[config.mk]
export PLATFORM = ihp-sg13g2
export DESIGN_NAME = io_hub_flat
export DESIGN_NICKNAME = d
export VERILOG_FILES = /design/src/rtl/io_hub_pkg.sv /design/src/rtl/io_hub_if.sv /design/src/rtl/io_hub_sync_fifo.sv /design/src/rtl/io_hub.sv /design/src/flat_wrapper.sv
export SDC_FILE = /design/constraint.sdc
export NUM_CORES = 1
export LEC_CHECK = 0
export BUFFER_PORTS_ARGS = -buffer_cell sg13g2_buf_4
export CORE_MARGIN = 20
export CORE_UTILIZATION = 60
export CTS_CLUSTER_DIAMETER = 200
export DETAILED_ROUTE_END_ITERATION = 16
export GPL_TIMING_DRIVEN = 0
export PLACE_DENSITY_LB_ADDON = 0.2
export RECOVER_POWER = 100
export SYNTH_ARGS = -nofsm -noshare
export SYNTH_HDL_FRONTEND = slang
export SYNTH_SLANG_ARGS = --single-unit
[constraint.sdc]
create_clock -name clk -period 3.1 [get_ports clk]
set_clock_uncertainty 0.1 [all_clocks]
set_input_delay 0.155 -clock clk [delete_from_list [all_inputs] [get_ports clk]]
set_output_delay 0.155 -clock clk [all_outputs]
set_load 0.01 [all_outputs]
[src/rtl/io_hub_pkg.sv]
// Shared constants for io_hub: register offsets inside the 8-word window, LED mode
// encodings and KBD_STATUS bit positions.
package io_hub_pkg;

  localparam logic [2:0] KBD_DATA   = 3'd0;
  localparam logic [2:0] KBD_STATUS = 3'd1;
  localparam logic [2:0] LED        = 3'd2;
  localparam logic [2:0] LED_MODE   = 3'd3;
  localparam logic [2:0] TIMER_LO   = 3'd4;
  localparam logic [2:0] TIMER_HI   = 3'd5;

  typedef enum logic [1:0] {
    LedStatic = 2'd0,
    LedBlink  = 2'd1,
    LedCount  = 2'd2,
    LedKbd    = 2'd3
  } led_mode_e;

  localparam int unsigned StNonEmpty = 0;
  localparam int unsigned StFull     = 1;
  localparam int unsigned StOverflow = 2;
  localparam int unsigned StCountLsb = 4;

  localparam int unsigned TimerW = 32;

endpackage

[src/rtl/io_hub_if.sv]
// CPU data-port bus into io_hub: read strobe/address with registered read data, plus a
// single-cycle write strobe/address/data.
interface io_hub_if #(
  parameter int unsigned DATA_W = 16,
  parameter int unsigned ADDR_W = 16
) ();
  logic              ren;
  logic [ADDR_W-1:0] raddr;
  logic [DATA_W-1:0] rdata;
  logic              wen;
  logic [ADDR_W-1:0] waddr;
  logic [DATA_W-1:0] wdata;

  modport master (
    output ren, raddr, wen, waddr, wdata,
    input  rdata
  );

  modport slave (
    input  ren, raddr, wen, waddr, wdata,
    output rdata
  );
endinterface

[src/rtl/io_hub_sync_fifo.sv]
// Synchronous FIFO with first-word-fall-through head. Pointers carry one extra wrap bit so
// full and empty are distinguished without a separate counter.
module sync_fifo #(
  parameter int unsigned WIDTH = 16,
  parameter int unsigned DEPTH = 8,
  localparam int unsigned AW = $clog2(DEPTH),
  localparam int unsigned CW = AW + 1
) (
  input  logic             clk,
  input  logic             reset,
  input  logic             push,
  input  logic             pop,
  input  logic [WIDTH-1:0] wdata,
  output logic [WIDTH-1:0] head,
  output logic             full,
  output logic             empty,
  output logic [CW-1:0]    count
);

  localparam logic [AW:0] PtrOne = 1;

  logic [WIDTH-1:0] mem [DEPTH];
  logic [AW:0]      wr_ptr_q, rd_ptr_q;
  logic             do_push, do_pop;

  assign empty = (wr_ptr_q == rd_ptr_q);
  assign full  = (wr_ptr_q[AW-1:0] == rd_ptr_q[AW-1:0]) && (wr_ptr_q[AW] != rd_ptr_q[AW]);
  assign count = wr_ptr_q - rd_ptr_q;
  assign head  = mem[rd_ptr_q[AW-1:0]];

  // A pop frees the head slot in the same cycle, so a full FIFO may still accept a push.
  assign do_pop  = pop && !empty;
  assign do_push = push && (!full || do_pop);

  always_ff @(posedge clk) begin
    if (reset) begin
      wr_ptr_q <= '0;
      rd_ptr_q <= '0;
    end else begin
      if (do_push) wr_ptr_q <= wr_ptr_q + PtrOne;
      if (do_pop)  rd_ptr_q <= rd_ptr_q + PtrOne;
    end
  end

  always_ff @(posedge clk) begin
    if (do_push) mem[wr_ptr_q[AW-1:0]] <= wdata;
  end

endmodule

[src/rtl/io_hub.sv]
// io_hub: memory-mapped I/O hub with scancode FIFO, LED modes and a 32-bit cycle timer.
// Register reads have one cycle of latency; rdata holds until the next read strobe.
module io_hub
  import io_hub_pkg::*;
#(
  parameter int unsigned       DATA_W    = 16,
  parameter int unsigned       ADDR_W    = 16,
  parameter logic [ADDR_W-1:0] BASE      = 16'hFF00,
  parameter int unsigned       KBD_DEPTH = 8,
  parameter int unsigned       LED_W     = 8,
  parameter int unsigned       BLINK_BIT = 24
) (
  input  logic             clk,
  input  logic             reset,
  io_hub_if.slave          bus,
  input  logic             kbd_valid,
  input  logic [15:0]      kbd_code,
  output logic [LED_W-1:0] leds,
  output logic             status_led,
  output logic             kbd_irq
);

  localparam int unsigned CW = $clog2(KBD_DEPTH) + 1;

  logic              rd_hit, wr_hit;
  logic [2:0]        rd_off, wr_off;
  logic              kbd_rd, ovf_set, ovf_clr;
  logic              fifo_full, fifo_empty;
  logic [15:0]       fifo_head;
  logic [CW-1:0]     fifo_count;
  logic [7:0]        status;
  logic [DATA_W-1:0] rd_val;

  logic [DATA_W-1:0] rdata_q;
  logic [LED_W-1:0]  led_q;
  led_mode_e         mode_q;
  logic [TimerW-1:0] timer_q, timer_d;
  logic              ovf_q, ovf_d;
  logic [LED_W-1:0]  leds_q, leds_d;

  assign rd_hit = (bus.raddr[ADDR_W-1:3] == BASE[ADDR_W-1:3]);
  assign wr_hit = (bus.waddr[ADDR_W-1:3] == BASE[ADDR_W-1:3]) && bus.wen;
  assign rd_off = bus.raddr[2:0];
  assign wr_off = bus.waddr[2:0];

  assign kbd_rd  = bus.ren && rd_hit && (rd_off == KBD_DATA);
  // A full FIFO always has a head to pop, so only a data read rescues the incoming code.
  assign ovf_set = kbd_valid && fifo_full && !kbd_rd;
  assign ovf_clr = wr_hit && (wr_off == KBD_STATUS) && bus.wdata[StOverflow];

  sync_fifo #(
    .WIDTH (16),
    .DEPTH (KBD_DEPTH)
  ) u_kbd_fifo (
    .clk   (clk),
    .reset (reset),
    .push  (kbd_valid),
    .pop   (kbd_rd),
    .wdata (kbd_code),
    .head  (fifo_head),
    .full  (fifo_full),
    .empty (fifo_empty),
    .count (fifo_count)
  );

  always_comb begin
    status                       = '0;
    status[StNonEmpty]           = !fifo_empty;
    status[StFull]               = fifo_full;
    status[StOverflow]           = ovf_q;
    status[StCountLsb +: 4]      = 4'(fifo_count);
  end

  always_comb begin
    rd_val = '0;
    if (rd_hit) begin
      case (rd_off)
        KBD_DATA:   rd_val = fifo_empty ? '0 : DATA_W'(fifo_head);
        KBD_STATUS: rd_val = DATA_W'(status);
        LED:        rd_val = DATA_W'(led_q);
        LED_MODE:   rd_val = DATA_W'(mode_q);
        TIMER_LO:   rd_val = DATA_W'(timer_q[15:0]);
        TIMER_HI:   rd_val = DATA_W'(timer_q[31:16]);
        default:    rd_val = '0;
      endcase
    end
  end

  always_comb begin
    timer_d = timer_q + 32'd1;
    if (wr_hit && (wr_off == TIMER_LO)) timer_d = {timer_q[31:16], bus.wdata[15:0]};
    if (wr_hit && (wr_off == TIMER_HI)) timer_d = {bus.wdata[15:0], timer_q[15:0]};
    ovf_d = (ovf_q && !ovf_clr) || ovf_set;
  end

  always_comb begin
    leds_d = '0;
    unique case (mode_q)
      LedStatic: leds_d = led_q;
      LedBlink:  leds_d = led_q & {LED_W{timer_q[BLINK_BIT]}};
      LedCount:  leds_d = LED_W'(timer_q >> BLINK_BIT);
      LedKbd:    leds_d = fifo_empty ? '0 : fifo_head[LED_W-1:0];
      default:   leds_d = '0;
    endcase
  end

  always_ff @(posedge clk) begin
    if (reset) begin
      rdata_q <= '0;
      led_q   <= '0;
      mode_q  <= LedStatic;
      timer_q <= '0;
      ovf_q   <= 1'b0;
      leds_q  <= '0;
    end else begin
      if (bus.ren) rdata_q <= rd_val;
      if (wr_hit && (wr_off == LED))      led_q  <= bus.wdata[LED_W-1:0];
      if (wr_hit && (wr_off == LED_MODE)) mode_q <= led_mode_e'(bus.wdata[1:0]);
      timer_q <= timer_d;
      ovf_q   <= ovf_d;
      leds_q  <= leds_d;
    end
  end

  assign bus.rdata  = rdata_q;
  assign leds       = leds_q;
  assign status_led = timer_q[BLINK_BIT];
  assign kbd_irq    = !fifo_empty;

endmodule

[src/flat_wrapper.sv]
// flat-port wrapper written by rule: the top's interface ports become plain ports
module io_hub_flat import io_hub_pkg::*;
#(
  parameter int unsigned       DATA_W    = 16,
  parameter int unsigned       ADDR_W    = 16,
  parameter logic [ADDR_W-1:0] BASE      = 16'hFF00,
  parameter int unsigned       KBD_DEPTH = 8,
  parameter int unsigned       LED_W     = 8,
  parameter int unsigned       BLINK_BIT = 24
)
  (clk, reset, kbd_valid, kbd_code, leds, status_led, kbd_irq, bus_ren, bus_raddr, bus_wen, bus_waddr, bus_wdata, bus_rdata);
  io_hub_if #(.DATA_W(DATA_W), .ADDR_W(ADDR_W)) bus_i ();
  input  logic clk;
  input  logic reset;
  input  logic kbd_valid;
  input  logic [15:0] kbd_code;
  output logic [LED_W-1:0] leds;
  output logic status_led;
  output logic kbd_irq;
  input wire logic [$bits(bus_i.ren)-1:0] bus_ren;
  input wire logic [$bits(bus_i.raddr)-1:0] bus_raddr;
  input wire logic [$bits(bus_i.wen)-1:0] bus_wen;
  input wire logic [$bits(bus_i.waddr)-1:0] bus_waddr;
  input wire logic [$bits(bus_i.wdata)-1:0] bus_wdata;
  output wire logic [$bits(bus_i.rdata)-1:0] bus_rdata;
  assign bus_i.ren = bus_ren;
  assign bus_i.raddr = bus_raddr;
  assign bus_i.wen = bus_wen;
  assign bus_i.waddr = bus_waddr;
  assign bus_i.wdata = bus_wdata;
  assign bus_rdata = bus_i.rdata;
  io_hub #(.DATA_W(DATA_W), .ADDR_W(ADDR_W), .BASE(BASE), .KBD_DEPTH(KBD_DEPTH), .LED_W(LED_W), .BLINK_BIT(BLINK_BIT)) u_core (.clk(clk), .reset(reset), .bus(bus_i), .kbd_valid(kbd_valid), .kbd_code(kbd_code), .leds(leds), .status_led(status_led), .kbd_irq(kbd_irq));
endmodule
# == Word-level counts from Yosys, hierarchy flattened ==
# Memory sizes are Yosys's and may differ from the RTL's. A register that Yosys moved wholly into a read port is not among the register bits.
# Index checks and enable logic that the tools add are counted.
# word_totals
latchBits,0
n_memories,1
ramBits,128
register_bits,75
mem_bits_ro,0
# memory_table
memory,depth,word_bits,read_ports,rd_ports_with_merged_regs,wr,line,source
u_core.u_kbd_fifo.mem,8,16,1,1,1,io_hub_sync_fifo.sv:22,logic [WIDTH-1:0] mem [DEPTH];
# op_classes
bitwise,1
order_cmp,0
shifts,0
n_eq_ne,19
n_addsub,4
n_mul,0
n_reduce_logical,23
n_mux,11
n_div,0
# ops
op,count
one-hot mux 16 bit (6 select lines),1
two-way mux 32 bit,2
"adder 32 x 1 -> 32 bit, second input constant",1
two-way mux 16 bit,2
one-hot mux 8 bit (4 select lines),1
"equality test 13 bit, second input constant",2
logical AND 1 bit,15
"equality test 3 x 2 -> 1 bit, second input constant",4
"equality test 3 bit, second input constant",4
"adder 4 x 1 -> 4 bit, second input constant",2
AND 8 bit,1
two-way mux 8 bit,1
"equality test 3 x 1 -> 1 bit, second input constant",2
two-way mux 3 bit,2
"equality test 2 bit, second input constant",2
equality test 4 bit,1
logical NOT 1 bit,4
subtractor 4 bit,1
equality test 3 bit,1
logical NOT 3 bit,1
"equality test 2 x 1 -> 1 bit, second input constant",1
logical NOT 2 bit,1
logical OR 1 bit,2
two-way mux 1 bit,2
other kinds (2),2

# == Depth between registers and ports, before layout ==
# Gate-level depths: netlist of the first run.
# logic_depth
depth_word,8
ltp_mapped,10
mapped_depth_nobuf,6

# == Hierarchy ==
# A second synthesis of the first run with hierarchy kept.
# unflattened
cells_unflattened,935
area_unflattened_um2,19677.2
# modules_own_cells
mod,n_inst,cells_each,seq_area_each_um2,area_per_inst_um2
sync_fifo,1,425,6809.4,12063.9
io_hub,1,510,3282.2,7613.3

# == Least setup slack after synthesis of the first run ==
# No wires, ideal clock.
# synth_path
path_type,input to register
start,input bus_raddr[11]
end,memory u_core.u_kbd_fifo.mem[1][10]
setup_time_ns,0.122
slack_ns,1.565
t_arrival_ns,1.313
cell_stages,9
cell_sequence,and4_1 > and4_1 > buf_8 > a21o_2 > nand3b_1 > nor3_2 > buf_4 > buf_8 > mux2_1
# synth_between
elab_chain_len,8
# synth_rtl
element,line,source
start: declaration,flat_wrapper.sv:21,input wire logic [$bits(bus_i.raddr)-1:0] bus_raddr;
equality test 13 bit,io_hub.sv:41,assign rd_hit = (bus.raddr[ADDR_W-1:3] == BASE[ADDR_W-1:3]);
logical AND 1 bit (2 in a row),io_hub.sv:46,assign kbd_rd = bus.ren && rd_hit && (rd_off == KBD_DATA);
logical AND 1 bit,io_hub_sync_fifo.sv:32,assign do_pop = pop && !empty;
logical OR 1 bit,io_hub_sync_fifo.sv:33,assign do_push = push && (!full || do_pop);
logical AND 1 bit,io_hub_sync_fifo.sv:33,
two-way mux 1 bit,io_hub_sync_fifo.sv:46,if (do_push) mem[wr_ptr_q[AW-1:0]] <= wdata;
two-way mux 1 bit (implied by the code),io_hub_sync_fifo.sv:46,
end: declaration,io_hub_sync_fifo.sv:22,
# No other way between the ends.

# == Final worst setup path of the first run ==
# layout_path
start,register u_core.u_kbd_fifo.wr_ptr_q[0]
end,memory u_core.u_kbd_fifo.mem[6][10]
# layout_between
elab_chain_len,7
word_cells_on_any_way,10
# layout_rtl
element,line,source
start: declaration,io_hub_sync_fifo.sv:23,"logic [AW:0] wr_ptr_q, rd_ptr_q;"
start signal: assignment,io_hub_sync_fifo.sv:40,if (do_push) wr_ptr_q <= wr_ptr_q + PtrOne;
equality test 4 bit or equality test 3 bit (tied branches),"io_hub_sync_fifo.sv:26, io_hub_sync_fifo.sv:27",
logical NOT 1 bit or logical AND 1 bit (tied branches),"io_hub_sync_fifo.sv:32, io_hub_sync_fifo.sv:27",
logical AND 1 bit or logical NOT 1 bit (tied branches),"io_hub_sync_fifo.sv:32, io_hub_sync_fifo.sv:33",
logical OR 1 bit,io_hub_sync_fifo.sv:33,
logical AND 1 bit,io_hub_sync_fifo.sv:33,
two-way mux 1 bit,io_hub_sync_fifo.sv:46,
two-way mux 1 bit (implied by the code),io_hub_sync_fifo.sv:46,
# Parallel ways exist; a longest one is shown, timed or not.

==> results of run 1 <==
## worst min-delay path, stage by stage
cell and delay (ns):
buf_8 0.06, nor2b_1 0.05, o21ai_1 0.09, nor2b_1 0.03
## path summary, 6_finish.rpt
check	start	to	depth (start not counted)
worst min-delay path	bus_ren	u_core.bus.rdata[0]$_SDFFE_PP0P_	4
worst max register to register	u_core.u_kbd_fifo.wr_ptr_q[0]$_SDFFE_PP0P_	u_core.u_kbd_fifo.mem[6][10]$_DFFE_PP_	11
worst min register to register	u_core.u_kbd_fifo.mem[2][2]$_DFFE_PP_	u_core.u_kbd_fifo.mem[2][2]$_DFFE_PP_	1
worst max-delay path	u_core.u_kbd_fifo.wr_ptr_q[0]$_SDFFE_PP0P_	u_core.u_kbd_fifo.mem[6][10]$_DFFE_PP_	11
## cell type report
cell class	count	share of cell area
tie	206	0.06292
clock inverter	1	0.0003054
clock buffer	33	0.05841
multi-input combinational	630	0.3515
buffer	104	0.03703
sequential	206	0.4247
timing repair buffer	128	0.06101
inverter	18	0.004123
## synth_stat cells, types with 22 or more instances
cell type,n
dfrbpq_1,206
mux2_1,156
a21oi_1,64
buf_1,62
o21ai_1,57
nand2_1,56
nor2_1,38
nor2b_1,34
mux4_1,32
a221oi_1,26
and2_1,24
a22oi_1,22
## registers in the layout, indices dropped and copies added (netlist names), named ones only
register	flops
u_core.mode_q	2
u_core.ovf_q	1
u_core.leds	8
u_core.u_kbd_fifo.wr_ptr_q	4
u_core.led_q	8
u_core.u_kbd_fifo.mem	128
u_core.u_kbd_fifo.rd_ptr_q	4
u_core.bus.rdata	16
u_core.timer_q	32
## cells in the final DEF, fill, tap and decap left out, drive strengths merged, types with 26 or more instances in the layout
master / synthesis / final
mux4: 32 / 32
nand2: 56 / 56
tiehi: 1 / 206
mux2: 156 / 156
o21ai: 57 / 57
buf: 104 / 242
nor2: 39 / 39
dfrbpq: 206 / 206
a221oi: 26 / 26
a21oi: 65 / 65
nor2b: 34 / 34
## metal layers
| layer | share of wire | wire [µm] | up-vias | global-route usage |
|---|---|---|---|---|
| Metal1 | - | - | 4181 | - |
| Metal2 | 0.51 | 21190 | 3895 | 0.2867 |
| Metal3 | 0.43 | 17900 | 370 | 0.1690 |
| Metal4 | 0.067 | 2811 | 9 | 0.008163 |
| Metal5 | 0.00076 | 32 | - | 0 |
## cells by family after synthesis
group | Yosys count | synth area share
compound gates | 177 | 0.09239
xor+xnor | 18 | 0.01327
buf+inv | 122 | 0.06073
flops | 206 | 0.5126
mux | 188 | 0.2057
other cells | 1 | 0.0003686
simple gates | 247 | 0.1150
## power by group
group,total (mW),internal [mW],switching (mW)
sequential,4.18,4.06,0.119
clock,2.19,1.42,0.765
combinational,0.554,0.337,0.217
## metrics by stage
stage	hold WS, ns	cell area, µm²	instances
after detailed placement	0.1944	22520	1277
after global placement	0.1950	22220	1236
after CTS	0.0006006	24140	1325
after global routing	0.008828	23760	1326
final	0.01841	23760	1326
after floorplan	0.1654	21180	1164
==> metrics, run 1 <==
status=finished clean; setup violators final=0; relative slew slack=0.7886; antenna cells=0; starting DRC count in detailed routing=662; Avg Inst Size Synth=20.53 µm²; total gr overflow=0; max incr delay on CP=0.29 ns; Warnings, synthesis=1; VDD IR max=4607 µV; vias in the first global route=8509; R2R Setup Slk=0.70 ns; max-fanout violation count=0; area of the multi-input gates=8352 µm²; Slowest-stage cell, CP=buf_1; PwrDens=291.3 nW/µm²; fin. max-slew vios=0; Nets=1394; post-synthesis sequential area ratio=0.5126; total iterations of the first detailed-routing run=4; drt wl/cell=31.62 µm; Routability Congestion=0.4796; # DRC=0; Vias=8455; Clock Latency Late Sink=0.30 ns; P&R area growth vs syn=20.68%; mapped cell area=19690 µm²; worst path cell trace=buf_1 > buf_1 > xnor2_1 > nand4_1 > a21oi_1 > nor2_1 > nand3_1 > buf_1 > buf_1 > buf_1 > mux2_1; post-layout min period=2.400 ns; Crit path required time=3.17 ns; most used cell along the critical path=buf_1; top cells by area, synth=dfrbpq_1 51%, mux2_1 14%, mux4_1 6.2%, a21oi_1 2.9%, o21ai_1 2.6%; Final WS setup=0.7000 ns; CTS tree=built; crit path DAT=2.47 ns; die area=48910 µm²; Pleak=679.5 nW; initial antenna violation count=0; CTS max path bufs=3; DR vias/cell=6.376; Main synth FF type=dfrbpq_1; post-synth top area share=0.5126; core area=32150 µm²; CP Max Fanout=8; RSZ-0062 raised after global routing=no; Tightest Pin Transition=0.5300 ns; CTS resizes=0; #FFs+latches synth=206; fin util=0.7391; Final period util=0.7742; post-route ant nets=0; Worst Hold Class=in -> reg; post-synth top area cell=dfrbpq_1; cell count after synthesis=959; H-tree levels=2; register area=10090 µm²; number of port buffers=72; first-pass GRT wire length=62620 µm; Initial Util=0.6124; Setup CP Type=reg -> reg; fillcell total=1382; Worst setup EP type=flip-flop; Buf/Inv on CP=5; DRT Wirelength=41930 µm; Fin Setup TNS=0 ns; Synth cell types=36; CTS Hold Bufs=14; largest net degree at the start of global routing=9; fmax=0.4167 GHz; io pins=95; layout cell share with drive strength beyond 1=0.07466; Die X=221.2 µm; total track usage=0.1125; HPWL Detailed=32180 µm; Setup Fix Bufs, Post-CTS=0; clk sinks=206; CP top delay family=buffers and inverters; Final Hold Fails=0; Root Buffer=buf_8; Pwr Total=6.922 mW; Max Cap Viol=0; clock buffer count from CTS=31; Startpoint Class=flip-flop; Cell Rows=47; pre-CTS setup slack=0.9551 ns; Die Ht=221.2 µm; Clk pin slew, worst setup/hold paths=0.03 ns; TAP cells=0
Power figures use the tool's default switching activity.
==> run 2, diff against run 1 <==
clock period = 2.4 ns   (was 3.1 ns; I/O delays follow)
==> metrics, run 2 (synthesis results as in run 1) <==
status=finished clean; total track usage=0.1130; CTS max path bufs=3; Die Ht=221.2 µm; crit path DAT=2.35 ns; Startpoint Class=input port; Final Hold Fails=0; WHS=0.01428 ns; CP top delay family=buffers and inverters; max-fanout violation count=0; worst path cell trace=dlygate4sd3_1 > buf_8 > nor2b_1 > and4_1 > buf_8 > a21o_2 > nand3b_1 > nor3_2 > buf_1 > buf_8 > buf_1 > mux2_1; max incr delay on CP=0.38 ns; Crit path required time=2.47 ns; instance area at placement=22520 µm²; DR vias/cell=6.403; Vias=8523; TAP cells=0; VDD IR max=5976 µV; Clock Latency Late Sink=0.31 ns; Final WS setup=0.1265 ns; layout cell share with drive strength beyond 1=0.08189; HPWL Detailed=32180 µm; P&R area growth vs syn=21.65%; wl on Metal2=21270 µm; H-tree levels=2; antenna cells=0; Max Cap Viol=0; Slowest-stage cell, CP=dlygate4sd3_1; RSZ-0062 raised after global routing=no; Fin Setup TNS=0 ns; Worst Hold Class=in -> reg; Root Buffer=buf_8; setup violators final=0; clock buffer count from CTS=31; Initial Util=0.6124; Buf/Inv on CP=6; Routability Congestion=0.4796; Nets=1399; initial antenna violation count=0; CP Max Fanout=8; largest net degree at the start of global routing=9; drt wl/cell=31.57 µm; clk sinks=206; Clk pin slew, worst setup/hold paths=0.03 ns; first-pass GRT wire length=62960 µm; Pwr Total=8.954 mW; Finished Cell Area=23950 µm²; Setup CP Type=in -> reg; CTS tree=built; fmax=0.4399 GHz; Final period util=0.9473; most used cell along the critical path=buf_8; Metal4 WL=2823 µm; Worst setup EP type=flip-flop; Setup Fix Bufs, Post-CTS=0; PwrDens=373.8 nW/µm²; fin. max-slew vios=0; Pleak=673.0 nW; Tightest Pin Transition=0.5429 ns; DRT Wirelength=42030 µm; vias in the first global route=8544; relative slew slack=0.7835; total iterations of the first detailed-routing run=5; commonest non-fill, non-tap cells in the layout=206 x dfrbpq_1, 206 x tiehi, 156 x mux2_1, 140 x buf_1, 64 x a21oi_1; io pins=95; Cell Rows=47; total gr overflow=0; core area=32150 µm²; Metal3 Wirelength=17910 µm; Die X=221.2 µm; pre-CTS setup slack=0.2551 ns; post-layout min period=2.273 ns; starting DRC count in detailed routing=707; number of port buffers=72; Largest register FFs=128; fillcell total=1363; # DRC=0; post-route ant nets=0; die area=48910 µm²
run 2: cell count changes in the layout (fill, tap and decap cells not counted), sizes merged:
cell         before  now
dlygate4sd3      15   20
run 2: stage by stage:
step	util	cells
after floorplan	-	1164
after global placement	0.6912	1236
after detailed placement	0.7005	1277
after CTS	0.7540	1331
after global routing	0.7450	1331
final	0.7450	1331
run 2: worst register-to-register path, delay by kind of cell, from the launching register on:
family,cells,stage delay [ns]
flops,1,0.17
xor+xnor,1,0.13
compound gates,1,0.11
simple gates,3,0.41
mux,1,0.23
buf+inv,5,0.95
run 2: power by group:
group | internal, mW | switching (mW) | total, mW
combinational | 0.444 | 0.283 | 0.727
clock | 1.84 | 0.990 | 2.83
sequential | 5.24 | 0.154 | 5.40
total | 7.53 | 1.43 | 8.95
run 2: path summary, 6_finish.rpt:
| check | cells after the start | slack, ns | from | endpoint |
|---|---|---|---|---|
| worst max-delay path | 12 | 0.13 | bus_ren | u_core.u_kbd_fifo.mem[1][6]$_DFFE_PP_ |
| worst min-delay path | 2 | 0.01 | kbd_code[12] | u_core.u_kbd_fifo.mem[4][12]$_DFFE_PP_ |
| worst max register to register | 11 | 0.16 | u_core.u_kbd_fifo.wr_ptr_q[0]$_SDFFE_PP0P_ | u_core.u_kbd_fifo.mem[1][6]$_DFFE_PP_ |
| worst min register to register | 1 | 0.21 | u_core.u_kbd_fifo.mem[2][2]$_DFFE_PP_ | u_core.u_kbd_fifo.mem[2][2]$_DFFE_PP_ |
run 2: layout make-up:
| class | count | area (µm²) | share of cell area |
|---|---|---|---|
| buffer | 104 | 981.6 | 0.04098 |
| clock buffer | 33 | 1388 | 0.05795 |
| clock inverter | 1 | 7.258 | 0.0003030 |
| inverter | 18 | 97.98 | 0.004091 |
| multi-input combinational | 630 | 8359 | 0.3490 |
| sequential | 206 | 10090 | 0.4213 |
| tie | 206 | 1495 | 0.06242 |
| timing repair buffer | 133 | 1531 | 0.06393 |
run 2: layer usage:
layer   vias to the layer above  track usage  share of wire
Metal2                     3940       0.2885           0.51
Metal4                        9     0.008163          0.067
Metal5                        -            0        0.00062
Metal3                      377       0.1695           0.43
Metal1                     4197            -              -
run 2: what timing repair did:
item,4_1_cts,5_1_grt
resized for setup,0,0
hold buffers,20,0
hold endpoints to repair,49,0
